**src/rtl/instr_fetch_if.sv**
```systemverilog
// Program-memory port of the instruction fetch sequencer: single-outstanding
// byte read request with a separate response strobe.
interface instr_fetch_if #(
   parameter int IP_W = 8
);
   logic [IP_W-1:0] mem_addr;
   logic            mem_rd;
   logic [7:0]      mem_rdata;
   logic            mem_valid;

   modport master (
      output mem_addr,
      output mem_rd,
      input  mem_rdata,
      input  mem_valid
   );

   modport slave (
      input  mem_addr,
      input  mem_rd,
      output mem_rdata,
      output mem_valid
   );
endinterface

```
**src/rtl/instr_fetch.sv**
```systemverilog
// Instruction fetch sequencer: reads opcode/immediate bytes, issues one opcode
// per issue cycle, owns IP, jumps and halt. Define IFETCH_HALT_EN to make 8'hFE halt.
//
// state     | meaning
// FETCH_OP  | strobe read of opcode byte at ip
// WAIT_OP   | wait for opcode response, ip+1
// FETCH_IMM | strobe read of immediate byte at ip
// WAIT_IMM  | wait for immediate response, ip+1
// ISSUE     | present opcode once stall is low; jump/halt decided here
// HALT      | idle until run
module instr_fetch #(
   parameter int IP_W = 8
) (
   input  logic            clk,
   input  logic            rst_n,
   instr_fetch_if.master   mem,
   input  logic            stall,
   input  logic            run,
   output logic [7:0]      instr,
   output logic [7:0]      imm,
   output logic            instr_valid,
   output logic            halted,
   output logic [IP_W-1:0] ip_out
);

   typedef enum logic [2:0] {
      FETCH_OP,
      WAIT_OP,
      FETCH_IMM,
      WAIT_IMM,
      ISSUE,
      HALT
   } state_t;

   state_t          state;
   logic [IP_W-1:0] ip;
   logic [7:0]      op_reg;
   logic [7:0]      imm_reg;
   logic            rd_q;
   logic            issue;

   function automatic logic is_two_byte(input logic [7:0] op);
      return (op[7:3] == 5'b00000) || (op[7:6] == 2'b01) || (op == 8'h80);
   endfunction

`ifdef IFETCH_HALT_EN
   logic halt_q;
`else
   logic unused_run;
   assign unused_run = run;
`endif

   always_ff @(posedge clk or negedge rst_n) begin
      if (!rst_n) begin
         state   <= FETCH_OP;
         ip      <= '0;
         op_reg  <= 8'hFF;
         imm_reg <= 8'h00;
         rd_q    <= 1'b0;
`ifdef IFETCH_HALT_EN
         halt_q  <= 1'b0;
`endif
      end else begin
         case (state)
            // Reset lands here with the strobe low; the first cycle raises it.
            FETCH_OP: begin
               if (rd_q) begin
                  rd_q  <= 1'b0;
                  state <= WAIT_OP;
               end else begin
                  rd_q <= 1'b1;
               end
            end
            WAIT_OP: begin
               if (mem.mem_valid) begin
                  op_reg <= mem.mem_rdata;
                  ip     <= ip + IP_W'(1);
                  if (is_two_byte(mem.mem_rdata)) begin
                     rd_q  <= 1'b1;
                     state <= FETCH_IMM;
                  end else begin
                     state <= ISSUE;
                  end
               end
            end
            FETCH_IMM: begin
               rd_q  <= 1'b0;
               state <= WAIT_IMM;
            end
            WAIT_IMM: begin
               if (mem.mem_valid) begin
                  imm_reg <= mem.mem_rdata;
                  ip      <= ip + IP_W'(1);
                  state   <= ISSUE;
               end
            end
            ISSUE: begin
               if (!stall) begin
                  if (op_reg == 8'h80) ip <= IP_W'(imm_reg);
`ifdef IFETCH_HALT_EN
                  if (op_reg == 8'hFE) begin
                     halt_q <= 1'b1;
                     state  <= HALT;
                  end else begin
                     rd_q  <= 1'b1;
                     state <= FETCH_OP;
                  end
`else
                  rd_q  <= 1'b1;
                  state <= FETCH_OP;
`endif
               end
            end
            HALT: begin
`ifdef IFETCH_HALT_EN
               if (run) begin
                  halt_q <= 1'b0;
                  rd_q   <= 1'b1;
                  state  <= FETCH_OP;
               end
`else
               rd_q  <= 1'b1;
               state <= FETCH_OP;
`endif
            end
            default: begin
               rd_q  <= 1'b0;
               state <= FETCH_OP;
            end
         endcase
      end
   end

   // Outside the single issue cycle the decoder sees NOP, so it never double-registers.
   assign issue       = (state == ISSUE) && !stall;
   assign instr       = issue ? op_reg : 8'hFF;
   assign instr_valid = issue;
   assign imm         = imm_reg;
   assign ip_out      = ip;
   assign mem.mem_addr = ip;
   assign mem.mem_rd   = rd_q;

`ifdef IFETCH_HALT_EN
   assign halted = halt_q;
`else
   assign halted = 1'b0;
`endif

endmodule

```
**src/flat_wrapper.sv**
```systemverilog
// flat-port wrapper written by rule: the top's interface ports become plain ports
module instr_fetch_flat 
#(
   parameter int IP_W = 8
)
  (clk, rst_n, stall, run, instr, imm, instr_valid, halted, ip_out, mem_mem_addr, mem_mem_rd, mem_mem_rdata, mem_mem_valid);
  instr_fetch_if #(.IP_W(IP_W)) mem_i ();
  input  logic clk;
  input  logic rst_n;
  input  logic stall;
  input  logic run;
  output logic [7:0] instr;
  output logic [7:0] imm;
  output logic instr_valid;
  output logic halted;
  output logic [IP_W-1:0] ip_out;
  output wire logic [$bits(mem_i.mem_addr)-1:0] mem_mem_addr;
  output wire logic [$bits(mem_i.mem_rd)-1:0] mem_mem_rd;
  input wire logic [$bits(mem_i.mem_rdata)-1:0] mem_mem_rdata;
  input wire logic [$bits(mem_i.mem_valid)-1:0] mem_mem_valid;
  assign mem_mem_addr = mem_i.mem_addr;
  assign mem_mem_rd = mem_i.mem_rd;
  assign mem_i.mem_rdata = mem_mem_rdata;
  assign mem_i.mem_valid = mem_mem_valid;
  instr_fetch #(.IP_W(IP_W)) u_core (.clk(clk), .rst_n(rst_n), .mem(mem_i), .stall(stall), .run(run), .instr(instr), .imm(imm), .instr_valid(instr_valid), .halted(halted), .ip_out(ip_out));
endmodule
```
**config.mk**
```make
export PLATFORM = asap7
export DESIGN_NAME = instr_fetch_flat
export DESIGN_NICKNAME = d
export VERILOG_FILES = /design/src/rtl/instr_fetch_if.sv /design/src/rtl/instr_fetch.sv /design/src/flat_wrapper.sv
export SDC_FILE = /design/constraint.sdc
export NUM_CORES = 1
export LEC_CHECK = 0
export ABC_AREA = 1
export BUFFER_PORTS_ARGS = -buffer_cell BUFx2_ASAP7_75t_R
export CAP_MARGIN = 20
export CORE_MARGIN = 1
export CORE_UTILIZATION = 54
export CORNER = BC
export CTS_CLUSTER_DIAMETER = 40
export DETAILED_ROUTE_END_ITERATION = 12
export GPL_TIMING_DRIVEN = 0
export PLACE_DENSITY = 0.81
export SYNTH_ARGS = -nofsm -noshare
export SYNTH_HDL_FRONTEND = slang
export SYNTH_SLANG_ARGS = --single-unit
```
**constraint.sdc**
```tcl
# times in ps, capacitances in fF
create_clock -name clk -period 205 [get_ports clk]
set_input_delay 41 -clock clk [delete_from_list [all_inputs] [get_ports clk]]
set_output_delay 41 -clock clk [all_outputs]
set_load 1 [all_outputs]
```
==> metrics.md, run 1 <==
| Metric | Value |
|---|---|
| Via Count | 1838 |
| Fill cell count | 275 |
| CTS root buf | BUFx2 |
| Post-DP Area | 31.8 sq um |
| Clock-pin slew on the worst setup and hold paths | 35 ps |
| Routability Congestion | 0.514 |
| Reg2reg start | u_core.state[0]$_DFFE_PN0P_ |
| Max_cap viols | 0 |
| Synth Warn # | 1 |
| DRC Markers | 0 |
| M4 routed WL | 42 um |
| Hold Crit Class | in -> async |
| Routed wire length | 471 um |
| First drt pass iteration count | 3 |
| Worst Slack Setup Final | 1.31 ps |
| Port Buffers | 45 |
| Crit-path max FO | 5 |
| Place WS | 0.128 ps |
| RSZ-0062 raised after global routing | true |
| Layout cell share with drive strength beyond 1 | 0.317 |
| Syn Area/Cell | 0.129 sq um |
| Fin Clk Skew | 4.32 ps |
| Hold Vio Cnt, Final | 0 |
| Area of the core | 46.3 sq um |
| Vias per std cell | 5.55 |
| FF+latch count, synth | 28 |
| Clock sinks | 28 |
| Area leader, netlist | DFFASRHQNx1 |
| Total die area | 79.6 sq um |
| Slew Viols, Final | 0 |
| GRT Overall Usage | 0.0794 |
| Highest Signal Layer | M5 |
| DRT M2 WL | 159 um |
| Worst IR drop on VDD | 9.01 mV |
| Crit path DAT | 163 ps |
| Worst-skew pair later-pin latency | 40 ps |
| Static Leak | 16.5 nW |
| Minimum clock period | 204 ps |
| Crit path kind | reg -> out |
| DRT antenna net count | 0 |
| Number of global-route vias before repair | 1831 |
| Mapped cell area | 25.9 sq um |
| Iter 0 DRT Violations | 27 |
| Worst slew pin tran | 104 ps |
| Largest net degree at the start of global routing | 29 |
| Detail Placement HPWL | 379 um |
| Power Dens Cells | 44900 nW/um^2 |
| Post-synth top area share | 0.410 |
| Slew headroom | 0.674 |
| Chip height | 8.92 um |
| CP required | 164 ps |
| Max Freq | 4910 MHz |
| Initial Utilization | 0.559 |
| Fin crit share | 0.994 |
| First-pass GRT wire length | 793 um |
| Startpoint Class | flop |
| Drt wl/cell | 1.42 um |
| Post-Synthesis Cells | 201 |
| Final core occ | 0.710 |
| Sequential fraction of the synthesis area | 0.410 |
| # diodes | 0 |
| Unique masters post-synth | 24 |
| Post-layout net count | 295 |
| Total gr overflow | 0 |
| Area grow syn2layout | 27.0% |
| Setup TNS | 0 ps |
| Die width | 8.92 um |
| CTS tree | built |
| Setup crit end kind | output pin |
| # H-tree levels | 1 |
| Status | finished clean |
| CTS Buffer Depth | 2 |
| Total CTS buffers | 3 |
| Rows | 25 |
| Critical Path Source | u_core.state[1]$_DFFE_PN0P_ |
| I/O pins | 48 |
| Cell area after layout | 32.8 sq um |
| Endpoints failing setup | 0 |
| Top cells by area, synth | DFFASRHQNx1 41%, NOR2x1 12%, AO21x1 10%, NAND2x1 7.8%, INVx1 4.7% |
| Wire length on M3 | 246 um |
==> routing by layer <==
layer,global-route usage,vias up
M4,0.0268,34
M7,0,-
M5,0.0297,0
M6,0,0
M1,-,742
M2,0.156,966
M3,0.172,96
==> synth_stat cells <==
cell	number
AOI21x1	4
BUFx2	10
AND2x2	4
TIELOx1	1
AO21x1	30
OA21x2	2
OAI21x1	8
DFFASRHQNx1	28
NAND2x2	2
AO21x2	3
XOR2x2	4
OR4x1	1
TIEHIx1	1
INVx5	1
BUFx6f	2
NOR3x2	1
NAND3x1	1
NOR3x1	2
NAND2x1	23
AND3x1	3
INVx1	28
BUFx3	4
NOR2x2	3
NOR2x1	35
==> per-stage QoR <==
stage | total power, mW | hold WS, ps | std cells
after global routing | 1.54 | 10.6 | 331
final | 1.47 | 8.49 | 331
after detailed placement | 1.35 | 44.5 | 323
after global placement | 1.34 | 43.7 | 323
after CTS | 1.48 | 12.6 | 330
after floorplan | 1.17 | 15.2 | 228
==> critical path: stages (launching register included) <==
cell	delay, ps
DFFASRHQNx1	54
NAND2x2	23
NOR3x2	19
NAND2x1	12
BUFx3	14
==> path summary, 6_finish.rpt <==
kind	endpoint	slack [ps]	cells past startpoint
worst max register to register	u_core.ip_out[3]$_DFFE_PN0P_	7	9
worst max-delay path	instr[0]	1	4
max in group asynchronous	u_core.op_reg[5]$_DFFE_PN1P_	141	1
worst min-delay path	u_core.ip_out[4]$_DFFE_PN0P_	8	1
min in group clk	u_core.op_reg[7]$_DFFE_PN1P_	13	2
worst min register to register	u_core.mem.mem_rd$_DFFE_PN0P_	46	1
==> area by class of cell <==
| type | count | area [sq um] | share of cell area |
|---|---|---|---|
| multi-input combinational | 127 | 12.8 | 0.388 |
| sequential | 28 | 10.6 | 0.323 |
| timing repair buffer | 48 | 3.66 | 0.111 |
| tap | 50 | 1.46 | 0.0444 |
| buffer | 16 | 1.37 | 0.0417 |
| inverter | 29 | 1.33 | 0.0404 |
| tie | 29 | 1.27 | 0.0386 |
| clock buffer | 4 | 0.394 | 0.0120 |
==> report_power, final <==
| part | switching, mW | internal (mW) | total [mW] |
|---|---|---|---|
| sequential | 0.117 | 0.358 | 0.475 |
| clock | 0.0624 | 0.0422 | 0.105 |
| combinational | 0.447 | 0.448 | 0.895 |
==> cell families (layout without fill, tap and decap cells) <==
| family | after synthesis | after routing | share of synthesized area |
|---|---|---|---|
| flops | 28 | 28 | 0.410 |
| other cells | 2 | 29 | 0.00338 |
| compound gates | 47 | 47 | 0.175 |
| buf+inv | 45 | 97 | 0.104 |
| xor+xnor | 4 | 4 | 0.0248 |
| simple gates | 75 | 76 | 0.282 |
==> timing repair <==
item / CTS / global route
resized for setup: 8 / 1
setup buffers: 2 / 1
endpoints found under the setup margin: 12 / 9
hold buffers: 0 / 0
cloned: 1 / 0
pin swaps: 1 / 3
==> placed cells by master, fill, tap and decap left out, types with 3 or more instances in the layout <==
cell         Yosys  layout
NOR2x2           3       3
BUFx3            4      15
BUFx2           10      50
NOR2x1          35      35
AND2x2           4       4
DFFASRHQNx1     28      28
AND3x1           3       3
INVx1           28      28
AO21x1          30      30
TIEHIx1          1      28
AO21x2           3       3
OAI21x1          8       8
XOR2x2           4       4
AOI21x1          4       4
NAND2x1         23      23
No activity file was read; power rests on OpenSTA's default activity.
==> inputs of run 2 (changes only) <==
--- a/config.mk
+++ b/config.mk
@@ -5,7 +5,6 @@
 export SDC_FILE = /design/constraint.sdc
 export NUM_CORES = 1
 export LEC_CHECK = 0
-export ABC_AREA = 1
 export BUFFER_PORTS_ARGS = -buffer_cell BUFx2_ASAP7_75t_R
 export CAP_MARGIN = 20
 export CORE_MARGIN = 1
==> run 2 against run 1 <==
Net effect: the run now ends with setup timing unresolved; combinational power is 11% lower; synthesized cell count is 7.0% lower; die area is 1.6% lower; power is 8.7% lower; setup slack worse by 13 ps; sequential share of layout area is 0.48 points higher; non-clock buffer count is 9 higher; wire length is 15% higher; synthesized area is 2.0% lower; critical endpoint is now instr[4].
==> metrics.md, run 2 <==
| Metric | Value |
|---|---|
| Crit path max-delay family | flip-flops (unchanged) |
| CTS root buf | BUFx2 (unchanged) |
| Drt wl/cell | 1.69 um (was 1.42 um) |
| Post-synth top cells | 28 x DFFASRHQNx1, 22 x INVx1, 18 x AO21x1 (was 35 x NOR2x1, 30 x AO21x1, 28 x DFFASRHQNx1, 28 x INVx1, 23 x NAND2x1) |
| Power Dens Cells | 41600 nW/um^2 (was 44900 nW/um^2) |
| Setup crit end kind | output pin (unchanged) |
| CTS tree | built (unchanged) |
| Max Freq | 4610 MHz (was 4910 MHz) |
| Top cells by area, synth | DFFASRHQNx1 42%, AO21x1 6.2%, NOR2x1 5.5%, NAND2x1 4.1%, INVx1 3.8% (was DFFASRHQNx1 41%, NOR2x1 12%, AO21x1 10%, NAND2x1 7.8%, INVx1 4.7%) |
| Worst reg2reg path endpoint | u_core.ip_out[5]$_DFFE_PN0P_ (was u_core.ip_out[3]$_DFFE_PN0P_) |
| Post-synth top flop | DFFASRHQNx1 (unchanged) |
| Routability Congestion | 0.521 (was 0.514) |
| Initial Utilization | 0.552 (was 0.559) |
| Iter 0 DRT Violations | 32 (was 27) |
| Sequential fraction of the synthesis area | 0.419 (was 0.410) |
| Crit-path max FO | 5 (unchanged) |
| Hold Vio Cnt, Final | 0 (unchanged) |
| First-pass GRT wire length | 873 um (was 793 um) |
| Worst Slack Setup Final | -11.8 ps (was 1.31 ps) |
| Area grow syn2layout | 27.7% (was 27.0%) |
| Slew Viols, Final | 0 (unchanged) |
| Rows | 25 (unchanged) |
| Clock sinks | 28 (unchanged) |
| # H-tree levels | 1 (unchanged) |
| CTS Buffer Depth | 2 (unchanged) |
| Finished Layout Cells | 320 (was 331) |
| Fin Clk Skew | 4.14 ps (was 4.32 ps) |
| Most frequent cells in the layout | 55 x BUFx2, 28 x DFFASRHQNx1, 28 x TIEHIx1 (was 50 x BUFx2, 35 x NOR2x1, 30 x AO21x1) |
| Cell area after layout | 32.4 sq um (was 32.8 sq um) |
| Crit path DAT | 176 ps (was 163 ps) |
| Worst slew pin tran | 107 ps (was 104 ps) |
| CP required | 164 ps (about the same) |
| Fin crit share | 1.06 (was 0.994) |
| CP Buf/Inv Count | 4 (was 1) |
| Total CTS buffers | 3 (unchanged) |
| Syn Area/Cell | 0.136 sq um (was 0.129 sq um) |
| Slew headroom | 0.666 (was 0.674) |
| Die width | 8.85 um (was 8.92 um) |
| Placed Instances | 309 (was 323) |
| DRT antenna net count | 0 (unchanged) |
| Commonest non-fill, non-tap cell in the layout | BUFx2 (unchanged) |
| Endpoints failing setup | 9 (was 0) |
| GRT Overall Usage | 0.0869 (was 0.0794) |
| Area leader, netlist | DFFASRHQNx1 (unchanged) |
| DRC Markers | 0 (unchanged) |
| Reg2reg start | u_core.state[0]$_DFFE_PN0P_ (unchanged) |
| Total gr overflow | 0 (unchanged) |
| Place WS | -5.53 ps (was 0.128 ps) |
| Post-layout net count | 285 (was 295) |
| Layout cell share with drive strength beyond 1 | 0.370 (was 0.317) |
| Detail Placement HPWL | 400 um (was 379 um) |
| Minimum clock period | 217 ps (was 204 ps) |
| First drt pass iteration count | 4 (was 3) |
| Fill cell count | 268 (was 275) |
| Worst-skew pair later-pin latency | 38 ps (was 40 ps) |
| # diodes | 0 (unchanged) |
| Ys async rst share | 1.00 (unchanged) |
| Status | complete, but fails checks (was finished clean) |
| RSZ-0062 raised after global routing | true (unchanged) |
| Startpoint Class | flop (unchanged) |
| Chip height | 8.85 um (was 8.92 um) |
| Area of the core | 45.9 sq um (was 46.3 sq um) |
| Worst IR drop on VDD | 6.45 mV (was 9.01 mV) |
| Failing checks | setup timing |
| R2R setup slack | 14 ps (was 7 ps) |
| Via Count | 2133 (was 1838) |
| Mapped cell area | 25.3 sq um (was 25.9 sq um) |
| Post-Synthesis Cells | 187 (was 201) |
| Max_cap viols | 0 (unchanged) |
| Synth Warn # | 1 (unchanged) |
| Clock-pin slew on the worst setup and hold paths | 34 ps (was 35 ps) |
| Vias per std cell | 6.67 (was 5.55) |
| Post-synth top area share | 0.419 (was 0.410) |
| Largest net degree at the start of global routing | 29 (unchanged) |
| Crit path kind | reg -> out (unchanged) |
| Hold Crit Class | in -> async (unchanged) |
| Post-DP Area | 31.3 sq um (was 31.8 sq um) |
| Number of global-route vias before repair | 1902 (was 1831) |
| CP Cell Sequence | INVx3 > OR4x1 > BUFx6f > INVx6 > NAND2x1 > BUFx3 (was NAND2x2 > NOR3x2 > NAND2x1 > BUFx3) |
| Routed wire length | 540 um (was 471 um) |
| Unique masters post-synth | 35 (was 24) |
| I/O pins | 48 (unchanged) |
| Reg2Reg Depth | 6 (was 9) |
| Port Buffers | 45 (unchanged) |
| Total die area | 78.3 sq um (was 79.6 sq um) |
| Most numerous cell in the Yosys netlist | DFFASRHQNx1 (was NOR2x1) |
| Static Leak | 16.6 nW (was 16.5 nW) |
| FF+latch count, synth | 28 (unchanged) |
| Worst path slowest cell | DFFASRHQNx1 (unchanged) |
| Max incr delay on CP | 54 ps (about the same) |
==> run 2: layout make-up <==
type / instances / area (sq um) / share of cell area
Clock buffer: 3 / 0.219 / 0.00676
Tie cell: 29 / 1.27 / 0.0392
Inverter: 25 / 1.21 / 0.0374
Timing Repair inverter: 1 / 0.0875 / 0.00270
Multi-Input combinational cell: 111 / 11.8 / 0.364
Tap cell: 50 / 1.46 / 0.0450
Buffer: 21 / 1.78 / 0.0550
Sequential cell: 28 / 10.6 / 0.328
Timing Repair Buffer: 52 / 3.97 / 0.123
==> run 2: worst max path at each step <==
stage	start	end	slack, ps	cells past startpoint
after global routing	u_core.state[0]$_DFFE_PN0P_	instr[1]	-19	6
after detailed placement	u_core.state[0]$_DFFE_PN0P_	instr[4]	-6	6
after CTS	u_core.state[0]$_DFFE_PN0P_	instr[4]	-15	6
after floorplan	u_core.state[0]$_DFFE_PN0P_	instr[0]	23	5
after global placement	u_core.state[0]$_DFFE_PN0P_	instr[4]	-4	6
final	u_core.state[0]$_DFFE_PN0P_	instr[4]	-12	6
==> run 2: metrics by stage <==
step	util	power, mW	TNS [ps]	hold WS, ps
3_3_place_gp	0.681	1.23	-29.8	40.8
3_5_place_dp	0.681	1.24	-38.2	41.4
6_report	0.705	1.35	-98.0	12.4
4_1_cts	0.703	1.34	-123	13.3
5_1_grt	0.705	1.39	-157	12.8
2_1_floorplan	-	1.05	0	15.2
==> run 2: cell families (layout without fill, tap and decap cells) <==
group	after synthesis	count (layout)	share of synthesized area
other	2	29	0.00345
buffers and inverters	46	102	0.113
AOI/OAI and AO/OA	52	52	0.250
and+or+nand+nor	59	59	0.215
DFF	28	28	0.419
==> run 2: report_power, final <==
part | internal, mW | switching, mW
clock network | 0.0202 | 0.0601
logic | 0.421 | 0.378
registers | 0.355 | 0.113
total | 0.796 | 0.551
==> run 2: what timing repair did <==
| item | in CTS | in global routing |
|---|---|---|
| resized for setup | 11 | 0 |
| hold buffers | 0 | 0 |
| endpoints found under the setup margin | 9 | 9 |
| cloned | 1 | 0 |
| pin swaps | 1 | 1 |
| setup buffers | 6 | 1 |
==> run 2: per-layer routing <==
metal	GRT usage	vias up	routed length (um)
M1	-	785	-
M2	0.188	1166	184
M3	0.180	159	277
M4	0.0304	23	61
M5	0.0229	0	17
M6	0	0	0
M7	0	-	0
